--- config.mk ---
export PLATFORM = asap7
export DESIGN_NAME = axis_merge_rr
export DESIGN_NICKNAME = d
export VERILOG_FILES = /design/src/rtl/axis_merge_rr_pkg.sv /design/src/rtl/axis_merge_rr_reg_slice.sv /design/src/rtl/axis_merge_rr.sv
export SDC_FILE = /design/constraint.sdc
export NUM_CORES = 1
export LEC_CHECK = 0
export BUFFER_PORTS_ARGS = -buffer_cell BUFx2_ASAP7_75t_R
export CORE_MARGIN = 1.2
export CORE_UTILIZATION = 50
export CORNER = TC
export DETAILED_ROUTE_END_ITERATION = 12
export GPL_TIMING_DRIVEN = 0
export MAX_ROUTING_LAYER = M5
export PLACE_DENSITY = 0.87
export SETUP_SLACK_MARGIN = 5.0
export SLEW_MARGIN = 20
export SYNTH_ARGS = -nofsm -noshare
export SYNTH_HDL_FRONTEND = slang
export SYNTH_SLANG_ARGS = --single-unit
export TNS_END_PERCENT = 1
--- constraint.sdc ---
# times in ps, capacitances in fF
create_clock -name clk -period 420 [get_ports clk]
set_input_delay 42 -clock clk [delete_from_list [all_inputs] [get_ports clk]]
set_output_delay 42 -clock clk [all_outputs]
set_load 10 [all_outputs]
--- src/rtl/axis_merge_rr_pkg.sv ---
// Shared definitions for the two-input round-robin AXI-Stream merger.
package axis_merge_rr_pkg;

  localparam logic PORT_0 = 1'b0;
  localparam logic PORT_1 = 1'b1;

  // Port picked by the arbiter in a given cycle; valid=0 means nobody is served.
  typedef struct packed {
    logic valid;
    logic id;
  } sel_t;

  // Width of a counter that must hold values 0..burst_len inclusive.
  function automatic int cnt_width(input int burst_len);
    return (burst_len < 1) ? 1 : $clog2(burst_len + 1);
  endfunction

endpackage

--- src/rtl/axis_merge_rr_reg_slice.sv ---
// Single output register stage carrying valid, data and source id.
module axis_reg_slice #(
  parameter int DATA_WD = 64
) (
  input  logic               clk,
  input  logic               rst,
  input  logic               i_valid,
  input  logic [DATA_WD-1:0] i_data,
  input  logic               i_id,
  input  logic               i_ready,
  output logic               o_valid,
  output logic [DATA_WD-1:0] o_data,
  output logic               o_id,
  output logic               o_load
);

  logic               r_valid;
  logic [DATA_WD-1:0] r_data;
  logic               r_id;

  // The register may take a new beat whenever it is empty or being drained.
  assign o_load = !r_valid | i_ready;

  always_ff @(posedge clk) begin
    if (rst) begin
      r_valid <= 1'b0;
      r_data  <= '0;
      r_id    <= 1'b0;
    end else if (o_load) begin
      r_valid <= i_valid;
      if (i_valid) begin
        r_data <= i_data;
        r_id   <= i_id;
      end
    end
  end

  assign o_valid = r_valid;
  assign o_data  = r_data;
  assign o_id    = r_id;

endmodule

--- src/rtl/axis_merge_rr.sv ---
// Two-input AXI-Stream merger with burst-granular round-robin arbitration.
// Handshake: a beat moves on a port in any cycle where its tvalid and tready are both high.
module axis_merge_rr
  import axis_merge_rr_pkg::*;
#(
  parameter int DATA_WD   = 64,
  parameter int BURST_LEN = 4
) (
  input  logic               clk,
  input  logic               rst,
  input  logic               merge_enable,
  input  logic               s00_axis_tvalid,
  input  logic [DATA_WD-1:0] s00_axis_tdata,
  output logic               s00_axis_tready,
  input  logic               s01_axis_tvalid,
  input  logic [DATA_WD-1:0] s01_axis_tdata,
  output logic               s01_axis_tready,
  output logic               m_axis_tvalid,
  output logic [DATA_WD-1:0] m_axis_tdata,
  output logic               m_axis_tid,
  input  logic               m_axis_tready,
  output logic               grant
);

  localparam int             CW      = cnt_width(BURST_LEN);
  localparam logic [CW-1:0]  CNT_MAX = CW'(BURST_LEN);
  localparam logic [CW-1:0]  CNT_ONE = CW'(1);

  logic               r_grant;
  logic [CW-1:0]      r_cnt;

  logic               w_load;
  logic               w_v0;
  logic               w_v1;
  logic               w_own_v;
  logic               w_oth_v;
  logic               w_restart;
  logic               w_accept;
  sel_t               w_sel;
  logic [DATA_WD-1:0] w_sel_data;

  assign w_v0    = s00_axis_tvalid;
  assign w_v1    = s01_axis_tvalid & merge_enable;
  assign w_own_v = (r_grant == PORT_1) ? w_v1 : w_v0;
  assign w_oth_v = (r_grant == PORT_1) ? w_v0 : w_v1;

  // Owner keeps the stream until its burst is spent; a lone owner may start a fresh burst.
  always_comb begin
    w_sel     = '0;
    w_restart = 1'b0;
    if (w_own_v && (r_cnt < CNT_MAX)) begin
      w_sel.valid = 1'b1;
      w_sel.id    = r_grant;
    end else if (w_oth_v) begin
      w_sel.valid = 1'b1;
      w_sel.id    = ~r_grant;
    end else if (w_own_v) begin
      w_sel.valid = 1'b1;
      w_sel.id    = r_grant;
      w_restart   = 1'b1;
    end
  end

  assign w_accept        = w_load & w_sel.valid;
  assign s00_axis_tready = w_accept & (w_sel.id == PORT_0);
  assign s01_axis_tready = w_accept & (w_sel.id == PORT_1);
  assign w_sel_data      = (w_sel.id == PORT_1) ? s01_axis_tdata : s00_axis_tdata;

  always_ff @(posedge clk) begin
    if (rst) begin
      r_grant <= PORT_0;
      r_cnt   <= '0;
    end else if (w_accept) begin
      if (w_sel.id == r_grant) begin
        r_cnt <= w_restart ? CNT_ONE : (r_cnt + CNT_ONE);
      end else begin
        r_grant <= w_sel.id;
        r_cnt   <= CNT_ONE;
      end
    end
  end

  assign grant = r_grant;

  axis_reg_slice #(
    .DATA_WD (DATA_WD)
  ) u_out_reg (
    .clk     (clk),
    .rst     (rst),
    .i_valid (w_accept),
    .i_data  (w_sel_data),
    .i_id    (w_sel.id),
    .i_ready (m_axis_tready),
    .o_valid (m_axis_tvalid),
    .o_data  (m_axis_tdata),
    .o_id    (m_axis_tid),
    .o_load  (w_load)
  );

endmodule

==> Word-level counts from Yosys, hierarchy flattened <==
Index checks and enable logic that the tools add are counted.
{ "word_totals": {"reg_bits": 70} }
{ "classes": {"bitwise": 8, "n_lt_le_gt_ge": 1, "reduce_logical": 4, "mux": 11, "addsub": 1, "eq_ne": 1} }
{ "ops": {"columns": ["op", "count"], "rows": [
  ["$mux W64", 1],
  ["$mux W2", 3],
  ["$mux W3", 2],
  ["$mux W1", 5],
  ["$and A1 B1 Y1", 4],
  ["$reduce_and A2 Y1", 2],
  ["$add A3 B1 Y3 const B", 1],
  ["$lt A3 B3 Y1 const B", 1],
  ["$not A1 Y1", 3],
  ["$eq A1 B1 Y1", 1],
  ["$logic_and A1 B1 Y1", 1],
  ["$logic_not A1 Y1", 1],
  ["$or A1 B1 Y1", 1]
]} }

==> Logic depth before layout (Yosys ltp) <==
Gate-level depths: netlist of the first run.
{ "logic_depth": {"word_depth": 8, "mapped_depth": 6, "depth_no_buf": 4} }

==> By module <==
From an unflattened synthesis of the first run, not the netlist that was laid out.
{ "unflattened": {"cells_unflattened": 465, "hier_area_um2": 54.908} }
{ "modules_own_cells": {"columns": ["mod", "area_each_um2", "seq_area_each_um2", "instances", "cells_per_inst"], "rows": [
  ["axis_reg_slice", 37.937, 19.246, 1, 290],
  ["axis_merge_rr", 16.971, 1.166, 1, 175]
]} }

==> Worst setup path after synthesis of the first run <==
OpenSTA, ideal clock, no wires.
{ "synth_timing": {"path_type": "register to register", "start": "register u_out_reg.r_valid (netlist: u_out_reg.o_valid)", "end": "register u_out_reg.r_data[17] (netlist: u_out_reg.o_data[17])", "t_arrival_ps": 259.3, "period_less_slack_ps": 264.5, "path_stages_with_launch": 7, "path_buffers": 2, "required_ps": 414.8, "path_slack_ps": 155.5, "path_cell_list": "DFFHQNx1 > INVx2 > AOI221x1 > BUFx3 > BUFx3 > AO222x2 > AND2x4"} }
{ "synth_via": {"elab_chain_len": 4} }
{ "synth_rtl": {"columns": ["element", "line_no", "source"], "rows": [
  ["from (decl)", "axis_merge_rr_reg_slice.sv:17", "logic r_valid;"],
  ["from (signal assigned)", "axis_merge_rr_reg_slice.sv:30", "r_valid <= i_valid;"],
  ["$logic_not A1 Y1 *", "axis_merge_rr_reg_slice.sv:22", "assign o_load = !r_valid | i_ready;"],
  ["$or A1 B1 Y1 *", "axis_merge_rr_reg_slice.sv:22", null],
  ["$and A1 B1 Y1", "axis_merge_rr.sv:64", "assign w_accept = w_load & w_sel.valid;"],
  ["$reduce_and A2 Y1 (no source line) *", null, null],
  ["to (signal assigned)", "axis_merge_rr_reg_slice.sv:32", "r_data <= i_data;"],
  ["to (decl)", "axis_merge_rr_reg_slice.sv:18", "logic [DATA_WD-1:0] r_data;"]
]} }
Every way passes the cells marked *; elsewhere a longest branch is shown, timed or not.
A chain may end at the register's enable or synchronous reset.

==> Worst setup path in the final report of the first run <==
{ "layout_timing": {"start": "register r_grant (netlist: grant)", "end": "output port s01_axis_tready"} }
{ "layout_via": {"elab_chain_len": 6, "word_cells_on_any_way": 9, "classes_between": "mux (5); bitwise (3); reduce/logical (1)"} }
{ "layout_rtl": {"columns": ["element", "line_no", "source"], "rows": [
  ["from (decl)", "axis_merge_rr.sv:29", "logic r_grant;"],
  ["from (signal assigned)", "axis_merge_rr.sv:77", "r_grant <= w_sel.id;"],
  ["$mux W1", "axis_merge_rr.sv:44", "assign w_own_v = (r_grant == PORT_1) ? w_v1 : w_v0;"],
  ["$mux W2", "axis_merge_rr.sv:57", "end else if (w_own_v) begin"],
  ["$mux W2", "axis_merge_rr.sv:54", "end else if (w_oth_v) begin"],
  ["$mux W2 *", "axis_merge_rr.sv:51", "if (w_own_v && (r_cnt < CNT_MAX)) begin"],
  ["$and A1 B1 Y1", "axis_merge_rr.sv:64", null],
  ["$and A1 B1 Y1 *", "axis_merge_rr.sv:66", "assign s01_axis_tready = w_accept & (w_sel.id == PORT_1);"],
  ["to (decl)", "axis_merge_rr.sv:17", "output logic s01_axis_tready,"]
]} }
Marked as above.

==> results of run 1 <==
[layer usage]
metal | vias up | GRT usage | part of all wire
M7 | - | - | 0
M6 | 0 | - | 0
M5 | 0 | 0.0623 | 0.11
M4 | 120 | 0.0433 | 0.11
M3 | 331 | 0.187 | 0.43
M2 | 2069 | 0.201 | 0.35
M1 | 1581 | - | -
[where the power goes]
group	switching, uW	leakage (uW)	internal, uW	total (uW)
Sequential	4.60	0.0157	214	219
Combinational	100	0.0427	76.7	177
Clock	72.5	0.00352	115	188
[sequential cells by signal, summed over array words and instances (netlist names)]
register and cells:
u_out_reg.o_valid 1, grant 1, u_out_reg.o_id 1, r_cnt 3, u_out_reg.o_data 64
[worst min path at each step]
| stage | end | slack (ps) | cells past startpoint |
|---|---|---|---|
| floorplan | u_out_reg.o_valid | 37 | 1 |
| global placement | u_out_reg.o_valid | 61 | 2 |
| detailed placement | u_out_reg.o_valid | 62 | 2 |
| CTS | u_out_reg.o_valid | 2 | 3 |
| global route | u_out_reg.o_data[9] | 6 | 3 |
| finish | u_out_reg.o_data[7] | 12 | 3 |
[timing repair]
item                      4_1_cts  5_1_grt
gates resized for setup         0        0
hold buffers                    1        2
setup buffers                   0        0
hold endpoints to repair        3        1
[cells in the final DEF (no fill, tap or decap), types with 2 or more instances in the layout]
cell type  synthesis  final
AO21x1             2      2
AO222x2           64     64
DFFHQNx1          70     70
BUFx3              2      2
INVx1             71     71
AND2x4            38     38
BUFx2             21    236
AND5x1             2      2
AND2x2            31     31
BUFx6f             2      2
BUFx4f             3      3
BUFx24             0      3
AOI211x1           2      2
BUFx10             0      2
AND3x1             2      2
[per-stage QoR]
stage | util | std cells | hold slack, ps | area (sq um) | worst slack, ps
finish | 0.735 | 613 | 12.4 | 67.1 | 70.2
global route | 0.735 | 613 | 5.70 | 67.1 | 58.3
CTS | 0.733 | 611 | 2.11 | 67.0 | 70.3
detailed placement | 0.705 | 594 | 61.8 | 64.4 | 146
global placement | 0.705 | 594 | 60.7 | 64.4 | 146
floorplan | - | 322 | 36.7 | 47.6 | 155
[final cells by class]
| cell class | count | share of cell area |
|---|---|---|
| multi-input combinational | 152 | 0.323 |
| tap | 70 | 0.0304 |
| inverter | 72 | 0.0472 |
| buffer | 28 | 0.0350 |
| clock buffer | 15 | 0.0365 |
| sequential | 70 | 0.304 |
| clock inverter | 1 | 0.00109 |
| timing repair buffer | 205 | 0.223 |
[kinds of logic (layout without fill, tap and decap cells)]
logic type | count (synthesis) | in the layout | synth area share
AO/OA/AOI/OAI | 73 | 73 | 0.260
XOR/XNOR | 1 | 1 | 0.00368
buffers and inverters | 100 | 321 | 0.116
flip-flops | 70 | 70 | 0.429
AND/OR/NAND/NOR | 78 | 78 | 0.191
[worst register-to-register path, stage by stage (launching register included)]
cell,delay [ps]
DFFHQNx1,74
XNOR2x1,31
AOI221x1,29
BUFx3,37
BUFx2,37
AO222x2,48
AND2x4,20
==> flow_metrics.tcl, run 1 <==
set metrics [dict create \
    drt-m2-wl_um 442 \
    grt_util_all_layers 0.130 \
    m3_length_um 540 \
    relSlewSlack 0.820 \
    ir_drop_mv 3.31 \
    yosysTopAreaCellShare 0.429 \
    worstReg2RegStart "grant" \
    fp.coreArea_sq_um 91.3 \
    cp-start-kind "register" \
    synth_cell_types 25 \
    crit_fanout 10 \
    dr.pass1.iters 4 \
    leakage_uw 0.0620 \
    setup_viol 0 \
    critPathCapture "s01_axis_tready" \
    path_buf_inv 3 \
    grt.overflow.total 0 \
    cts_tree "built" \
    crit_top_cell "BUFx3" \
    grt_max_degree 13 \
    synth_area_sq_um 47.6 \
    startpoint "grant" \
    vias 4101 \
    synth_top_area_cell "DFFHQNx1" \
    status "finished clean" \
    wl_per_cell_um 2.04 \
    wl_m4_um 135 \
    port_buffers 202 \
    cpPeakStageDelay_ps 74 \
    grt_pass1_vias 4137 \
    diodes 0 \
    yosysMostFrequentCell "INVx1" \
    clock_path_buffers 2 \
    netlist_instances 322 \
    clock_skew_ps 6.49 \
    regArea_sq_um 20.4 \
    layout-drive-gt1-share 0.711 \
    critPathArrivalTime_ps 308 \
    maxCapViolations 0 \
    setup-tns-final_ps 0 \
    fin_crit_sh 0.833 \
    ys_seq_elements 70 \
    std_cell_rows 35 \
    min_from "s01_axis_tdata[7]" \
    htree_num_levels 3 \
    syn-num-nets 456 \
    ff2ff_setup_slack_ps 142 \
    multi_input_area_sq_um 21.7 \
    synth_common_cells "INVx1, DFFHQNx1, AO222x2" \
    synth.area.top_cells "DFFHQNx1, AO222x2, AND2x4" \
    crit_slowest_cell "DFFHQNx1" \
    drc_errors 0 \
    fill_cells 458 \
    max_freq_mhz 2860 \
    critical_path_depth 5 \
    nNetsFinal 672 \
    cp_cell_sequence "XNOR2x1 -> AOI221x1 -> BUFx3 -> BUFx3 -> BUFx2" \
    cp-end-kind "output port" \
    synth_top_flop_cell "DFFHQNx1" \
    cts_root_buffer "BUFx2" \
    routed_via_density 6.69 \
    routed_wl_mm 1.25 \
    total_power_uw 583 \
    ys_seq_area_frac 0.429 \
    insertion_delay_ps 64 \
    rr_endpoint "u_out_reg.o_data[4]" \
    cts-buffers-inserted 9 \
    hpwl_mm 1.02 \
    ant_nets 0 \
    min_period_ps 350 \
    cp_data_required_time_ps 378 \
    grt_pass1_wl_mm 1.92 \
    dieHeight_um 12.2 \
    die_w_um 12.2 \
    drv_slew 0 \
    clkTransAtPathRegs_ps 38 \
    cp_top_family "buffers and inverters" \
    hp-class "in2reg" \
    powerDensity_nw_per_um2 8690 \
    initial_core_util 0.521 \
    dr.first_iter.drc_count 114 \
    rr_worst_depth 6 \
    hold_violations 0 \
    fp.dieArea_sq_um 148 \
    rsz0062_at_grt "false" \
    numClockSinks 70 \
    worstMarginPinSlew_ps 57.5 \
    syn_to_final_growth_pct 41.0 \
    criticalPathCategory "reg2out" \
    ios 203 \
    synth_warnings 1 \
    async_flop_share 0 \
    avgSynthCellArea_sq_um 0.148 \
    gp_congestion 0.591 \
]
No activity file was read; power rests on OpenSTA's default activity.
==> run 2, diff against run 1 <==
Settings changed: CORE_UTILIZATION 50 to 42, PLACE_DENSITY 0.87 to 0.78.
Clock period 420 ps to 299 ps, I/O delays scaled along.
==> flow_metrics.tcl, run 2 (same netlist as run 1, synthesis figures left out) <==
set metrics [dict create \
    clock_skew_ps 5.45 \
    fin_area_sq_um 67.8 \
    fp.coreArea_sq_um 109 \
    dr.pass1.iters 4 \
    rsz0062_at_grt "true" \
    rr_worst_depth 7 \
    die_w_um 13.0 \
    seq_power_share 0.426 \
    numClockSinks 70 \
    layout-drive-gt1-share 0.718 \
    min_from "s01_axis_tdata[52]" \
    diodes 0 \
    post_dp_cell_area_sq_um 64.5 \
    grt_pass1_wl_mm 1.91 \
    worstMarginPinSlew_ps 58.1 \
    gp_congestion 0.584 \
    ff2ff_setup_slack_ps 15 \
    setup_viol 0 \
    relSlewSlack 0.818 \
    std_cell_rows 38 \
    dieHeight_um 13.0 \
    insertion_delay_ps 62 \
    final_util 0.625 \
    powerDensity_nw_per_um2 10600 \
    leakage_uw 0.0628 \
    nNetsFinal 688 \
    cts_tree "built" \
    comb_power_share 0.355 \
    drc_errors 0 \
    crit_slowest_cell "DFFHQNx1" \
    rr_endpoint "u_out_reg.o_data[60]" \
    crit_fanout 5 \
    drv_slew 0 \
    wl_per_cell_um 2.01 \
    routed_via_density 6.46 \
    grt.overflow.total 0 \
    routed_wl_mm 1.27 \
    vias 4090 \
    hp-class "in2reg" \
    layout_common_cells "BUFx2, INVx1, DFFHQNx1" \
    hold_end "u_out_reg.o_data[52]" \
    hpwl_mm 1.01 \
    worstReg2RegStart "r_cnt[2]" \
    hold_violations 0 \
    swShare 0.327 \
    largest_reg_flops 64 \
    layout_commonest_cell "BUFx2" \
    ir_drop_mv 5.21 \
    maxCapViolations 0 \
    clkPwrFrac 0.219 \
    fp.dieArea_sq_um 170 \
    grt_max_degree 11 \
    ios 203 \
    cp_data_required_time_ps 269 \
    power.switching_uw 236 \
    cp-start-kind "register" \
    cts-buffers-inserted 9 \
    cp_top_family "flip-flops" \
    cts_root_buffer "BUFx2" \
    cp-end-kind "output port" \
    criticalPathCategory "reg2out" \
    whs_ps 6.38 \
    path_buf_inv 3 \
    fin_crit_sh 0.950 \
    min_period_ps 284 \
    ant_nets 0 \
    intPower_uw 485 \
    critPathArrivalTime_ps 254 \
    clkTransAtPathRegs_ps 32 \
    clock_path_buffers 2 \
    setup-tns-final_ps 0 \
    htree_num_levels 3 \
    whs_path_depth 3 \
    initial_core_util 0.438 \
    max_freq_mhz 3520 \
    cpPeakStageDelay_ps 69 \
    port_buffers 202 \
    grt_util_all_layers 0.115 \
    grt_pass1_vias 4126 \
    dr.first_iter.drc_count 93 \
    cp_cell_sequence "XNOR2x1 -> AOI221x1 -> BUFx3 -> BUFx6f -> BUFx12f" \
    status "finished clean" \
    syn_to_final_growth_pct 42.6 \
]
==> run 2: cell count changes in the layout (fill, tap and decap cells not counted) <==
cell     before  now
BUFx12f       0    3
BUFx2       236  244
BUFx24        3    0
BUFx3         2    9
BUFx4f        3    4
BUFx6f        2    1
INVx3         1    0
==> run 2: power by group through the flow <==
stage / logic, uW / clock network [uW] / registers (uW)
floorplan: 184 / 0 / 319
detailed placement: 248 / 0 / 319
global placement: 246 / 0 / 319
finish: 256 / 158 / 307
global route: 264 / 169 / 308
CTS: 253 / 161 / 307
==> run 2: worst reg2reg max path, stage by stage (launching register included) <==
cell and delay [ps]:
DFFHQNx1 69, XNOR2x1 32, AOI221x1 22, BUFx3 27, BUFx3 27, BUFx2 36, AO222x2 48, AND2x4 20
==> run 2: timing repair <==
item | 4_1_cts | 5_1_grt
cloned | 0 | 0
gates resized for setup | 8 | 3
pin swaps | 3 | 2
hold endpoints to repair | 3 | 9
setup endpoints to repair | 2 | 2
hold buffers | 3 | 9
setup buffers | 5 | 3
==> run 2: through the flow <==
step / cells / total power, uW / setup slack (ps)
floorplan: 322 / 503 / 34.5
global placement: 600 / 565 / 31.5
detailed placement: 600 / 567 / 30.0
CTS: 622 / 721 / 2.52
global route: 633 / 741 / 2.10
finish: 633 / 721 / 15.0
==> run 2: final cells by class <==
cell class | instances | area [sq um]
Tap cell | 76 | 2.22
Buffer | 27 | 2.38
Fill cell | 567 | 40.8
Inverter | 72 | 3.16
Timing Repair Buffer | 222 | 16.7
Clock buffer | 14 | 1.33
Multi-Input combinational cell | 152 | 21.7
Sequential cell | 70 | 20.4
==> run 2: worst max-delay path by stage <==
stage	slack (ps)	cells after the start	from	end
floorplan	34	6	u_out_reg.o_valid	u_out_reg.o_data[17]
global placement	31	6	grant	u_out_reg.o_data[16]
detailed placement	30	6	grant	u_out_reg.o_data[2]
CTS	3	5	r_cnt[2]	s00_axis_tready
global route	2	5	r_cnt[2]	s01_axis_tready
finish	15	5	r_cnt[2]	s01_axis_tready
==> run 2: metal layers <==
| layer | global-route usage | vias to the layer above | wire (um) |
|---|---|---|---|
| M1 | - | 1610 | - |
| M2 | 0.180 | 2030 | 457 |
| M3 | 0.162 | 328 | 535 |
| M4 | 0.0422 | 122 | 163 |
| M5 | 0.0540 | 0 | 117 |
| M6 | - | 0 | 0 |
| M7 | - | - | 0 |
==> run 3, diff against run 2 <==
Settings changed: BUFFER_PORTS_ARGS -buffer_cell BUFx2_ASAP7_75t_R to -buffer_cell BUFx4_ASAP7_75t_R, SKIP_LAST_GASP from default to 1.
==> flow_metrics.tcl, run 3 (same netlist as run 1, synthesis figures left out) <==
set metrics [dict create \
    final_util 0.672 \
    dr.pass1.iters 4 \
    rsz0062_at_grt "true" \
    diodes 0 \
    critPathArrivalTime_ps 257 \
    worstReg2RegStart "r_cnt[2]" \
    wl_m4_um 169 \
    maxCapViolations 0 \
    die_w_um 13.0 \
    hp-class "in2reg" \
    powerDensity_nw_per_um2 10200 \
    dieHeight_um 13.0 \
    fp.dieArea_sq_um 170 \
    std_cell_rows 38 \
    cts-buffers-inserted 9 \
    numClockSinks 70 \
    routed_wl_mm 1.31 \
    insertion_delay_ps 63 \
    relSlewSlack 0.819 \
    drv_slew 0 \
    whs_path_depth 3 \
    layout_commonest_cell "BUFx4" \
    ant_nets 0 \
    post_dp_cell_area_sq_um 70.4 \
    grt.overflow.total 0 \
    hold_violations 0 \
    grt_util_all_layers 0.121 \
    regArea_sq_um 20.4 \
    grt_pass1_wl_mm 2.00 \
    vias 4030 \
    clkTransAtPathRegs_ps 34 \
    m3_length_um 536 \
    grt_max_degree 11 \
    crit_fanout 10 \
    fin_crit_sh 0.961 \
    dr.first_iter.drc_count 105 \
    cp_data_required_time_ps 269 \
    port_buffers 202 \
    fp.coreArea_sq_um 109 \
    syn_to_final_growth_pct 53.4 \
    cts_root_buffer "BUFx2" \
    cts_tree "built" \
    setup-tns-final_ps 0 \
    drc_errors 0 \
    min_period_ps 287 \
    max_freq_mhz 3480 \
    htree_num_levels 3 \
    grt_pass1_vias 4147 \
    hold_end "u_out_reg.o_data[20]" \
    fin_area_sq_um 73.0 \
    clock_skew_ps 5.25 \
    cpPeakStageDelay_ps 67 \
    min_from "s01_axis_tdata[20]" \
    largest_reg_flops 64 \
    hpwl_mm 1.05 \
    ff2ff_setup_slack_ps 18 \
    ios 203 \
    ir_drop_mv 4.52 \
    status "finished clean" \
    nNetsFinal 679 \
    rr_endpoint "u_out_reg.o_data[11]" \
    worstMarginPinSlew_ps 58.0 \
    crit_slowest_cell "DFFHQNx1" \
    criticalPathCategory "reg2out" \
    clock_path_buffers 2 \
    wl_per_cell_um 2.08 \
    drt-m2-wl_um 465 \
    leakage_uw 0.0737 \
    cp-end-kind "output port" \
    multi_input_area_sq_um 21.7 \
    initial_core_util 0.438 \
    layout_common_cells "BUFx4, INVx1, DFFHQNx1" \
    cp_cell_sequence "XNOR2x1 -> AOI221x1 -> BUFx3 -> BUFx6f -> BUFx12f" \
    rr_worst_depth 7 \
    fill_cells 573 \
    cp-start-kind "register" \
    layout-drive-gt1-share 0.715 \
    setup_viol 0 \
    routed_via_density 6.44 \
    gp_congestion 0.596 \
]
==> run 3: worst max path at each step <==
| stage | depth (start not counted) | to | slack (ps) | from |
|---|---|---|---|---|
| 2_1_floorplan | 6 | u_out_reg.o_data[17] | 34 | u_out_reg.o_valid |
| 3_3_place_gp | 6 | u_out_reg.o_data[16] | 32 | grant |
| 3_5_place_dp | 6 | u_out_reg.o_data[17] | 33 | u_out_reg.o_valid |
| 4_1_cts | 5 | s01_axis_tready | 4 | r_cnt[2] |
| 5_1_grt | 5 | s01_axis_tready | -2 | r_cnt[2] |
| 6_report | 5 | s01_axis_tready | 12 | r_cnt[2] |
==> run 3: what timing repair did <==
action	4_1_cts	5_1_grt
endpoints found under the setup margin	2	2
pin swaps	4	3
endpoints found under the hold margin	3	0
hold buffers	3	0
setup buffers	8	0
resized for setup	5	4
==> run 3: area by class of cell <==
cell class                      instances  share of cell area
Multi-Input combinational cell        152               0.297
Timing Repair Buffer                  213               0.299
Inverter                               72              0.0433
Buffer                                 27              0.0326
Clock buffer                           16              0.0178
Tap cell                               76              0.0304
Sequential cell                        70               0.280
==> run 3: metal layers <==
metal,global-route usage,part of all wire
M7,-,0
M6,-,0
M5,0.0625,0.10
M4,0.0488,0.13
M3,0.164,0.41
M2,0.188,0.36
==> run 3: where the power goes <==
part	leakage [uW]	switching [uW]	internal (uW)	total, uW
combinational	0.0566	141	142	283
clock	0.00130	91.1	61.1	152
sequential	0.0157	6.15	301	307
==> run 3: worst max-delay path, delay by kind of cell (launching register included) <==
kind / cells / cell delay, ps
buffers and inverters: 3 / 71
flip-flops: 1 / 67
AO/OA/AOI/OAI: 1 / 24
XOR/XNOR: 1 / 30
==> run 3: through the flow <==
step           setup WS, ps  hold WS [ps]  power [uW]  instances
5_1_grt               -2.36          4.57         764        626
3_5_place_dp           32.5          52.0         598        600
3_3_place_gp           31.7          51.7         596        600
2_1_floorplan          34.5          24.6         503        322
6_report               11.7          12.2         743        626
4_1_cts                4.18          9.14         746        627
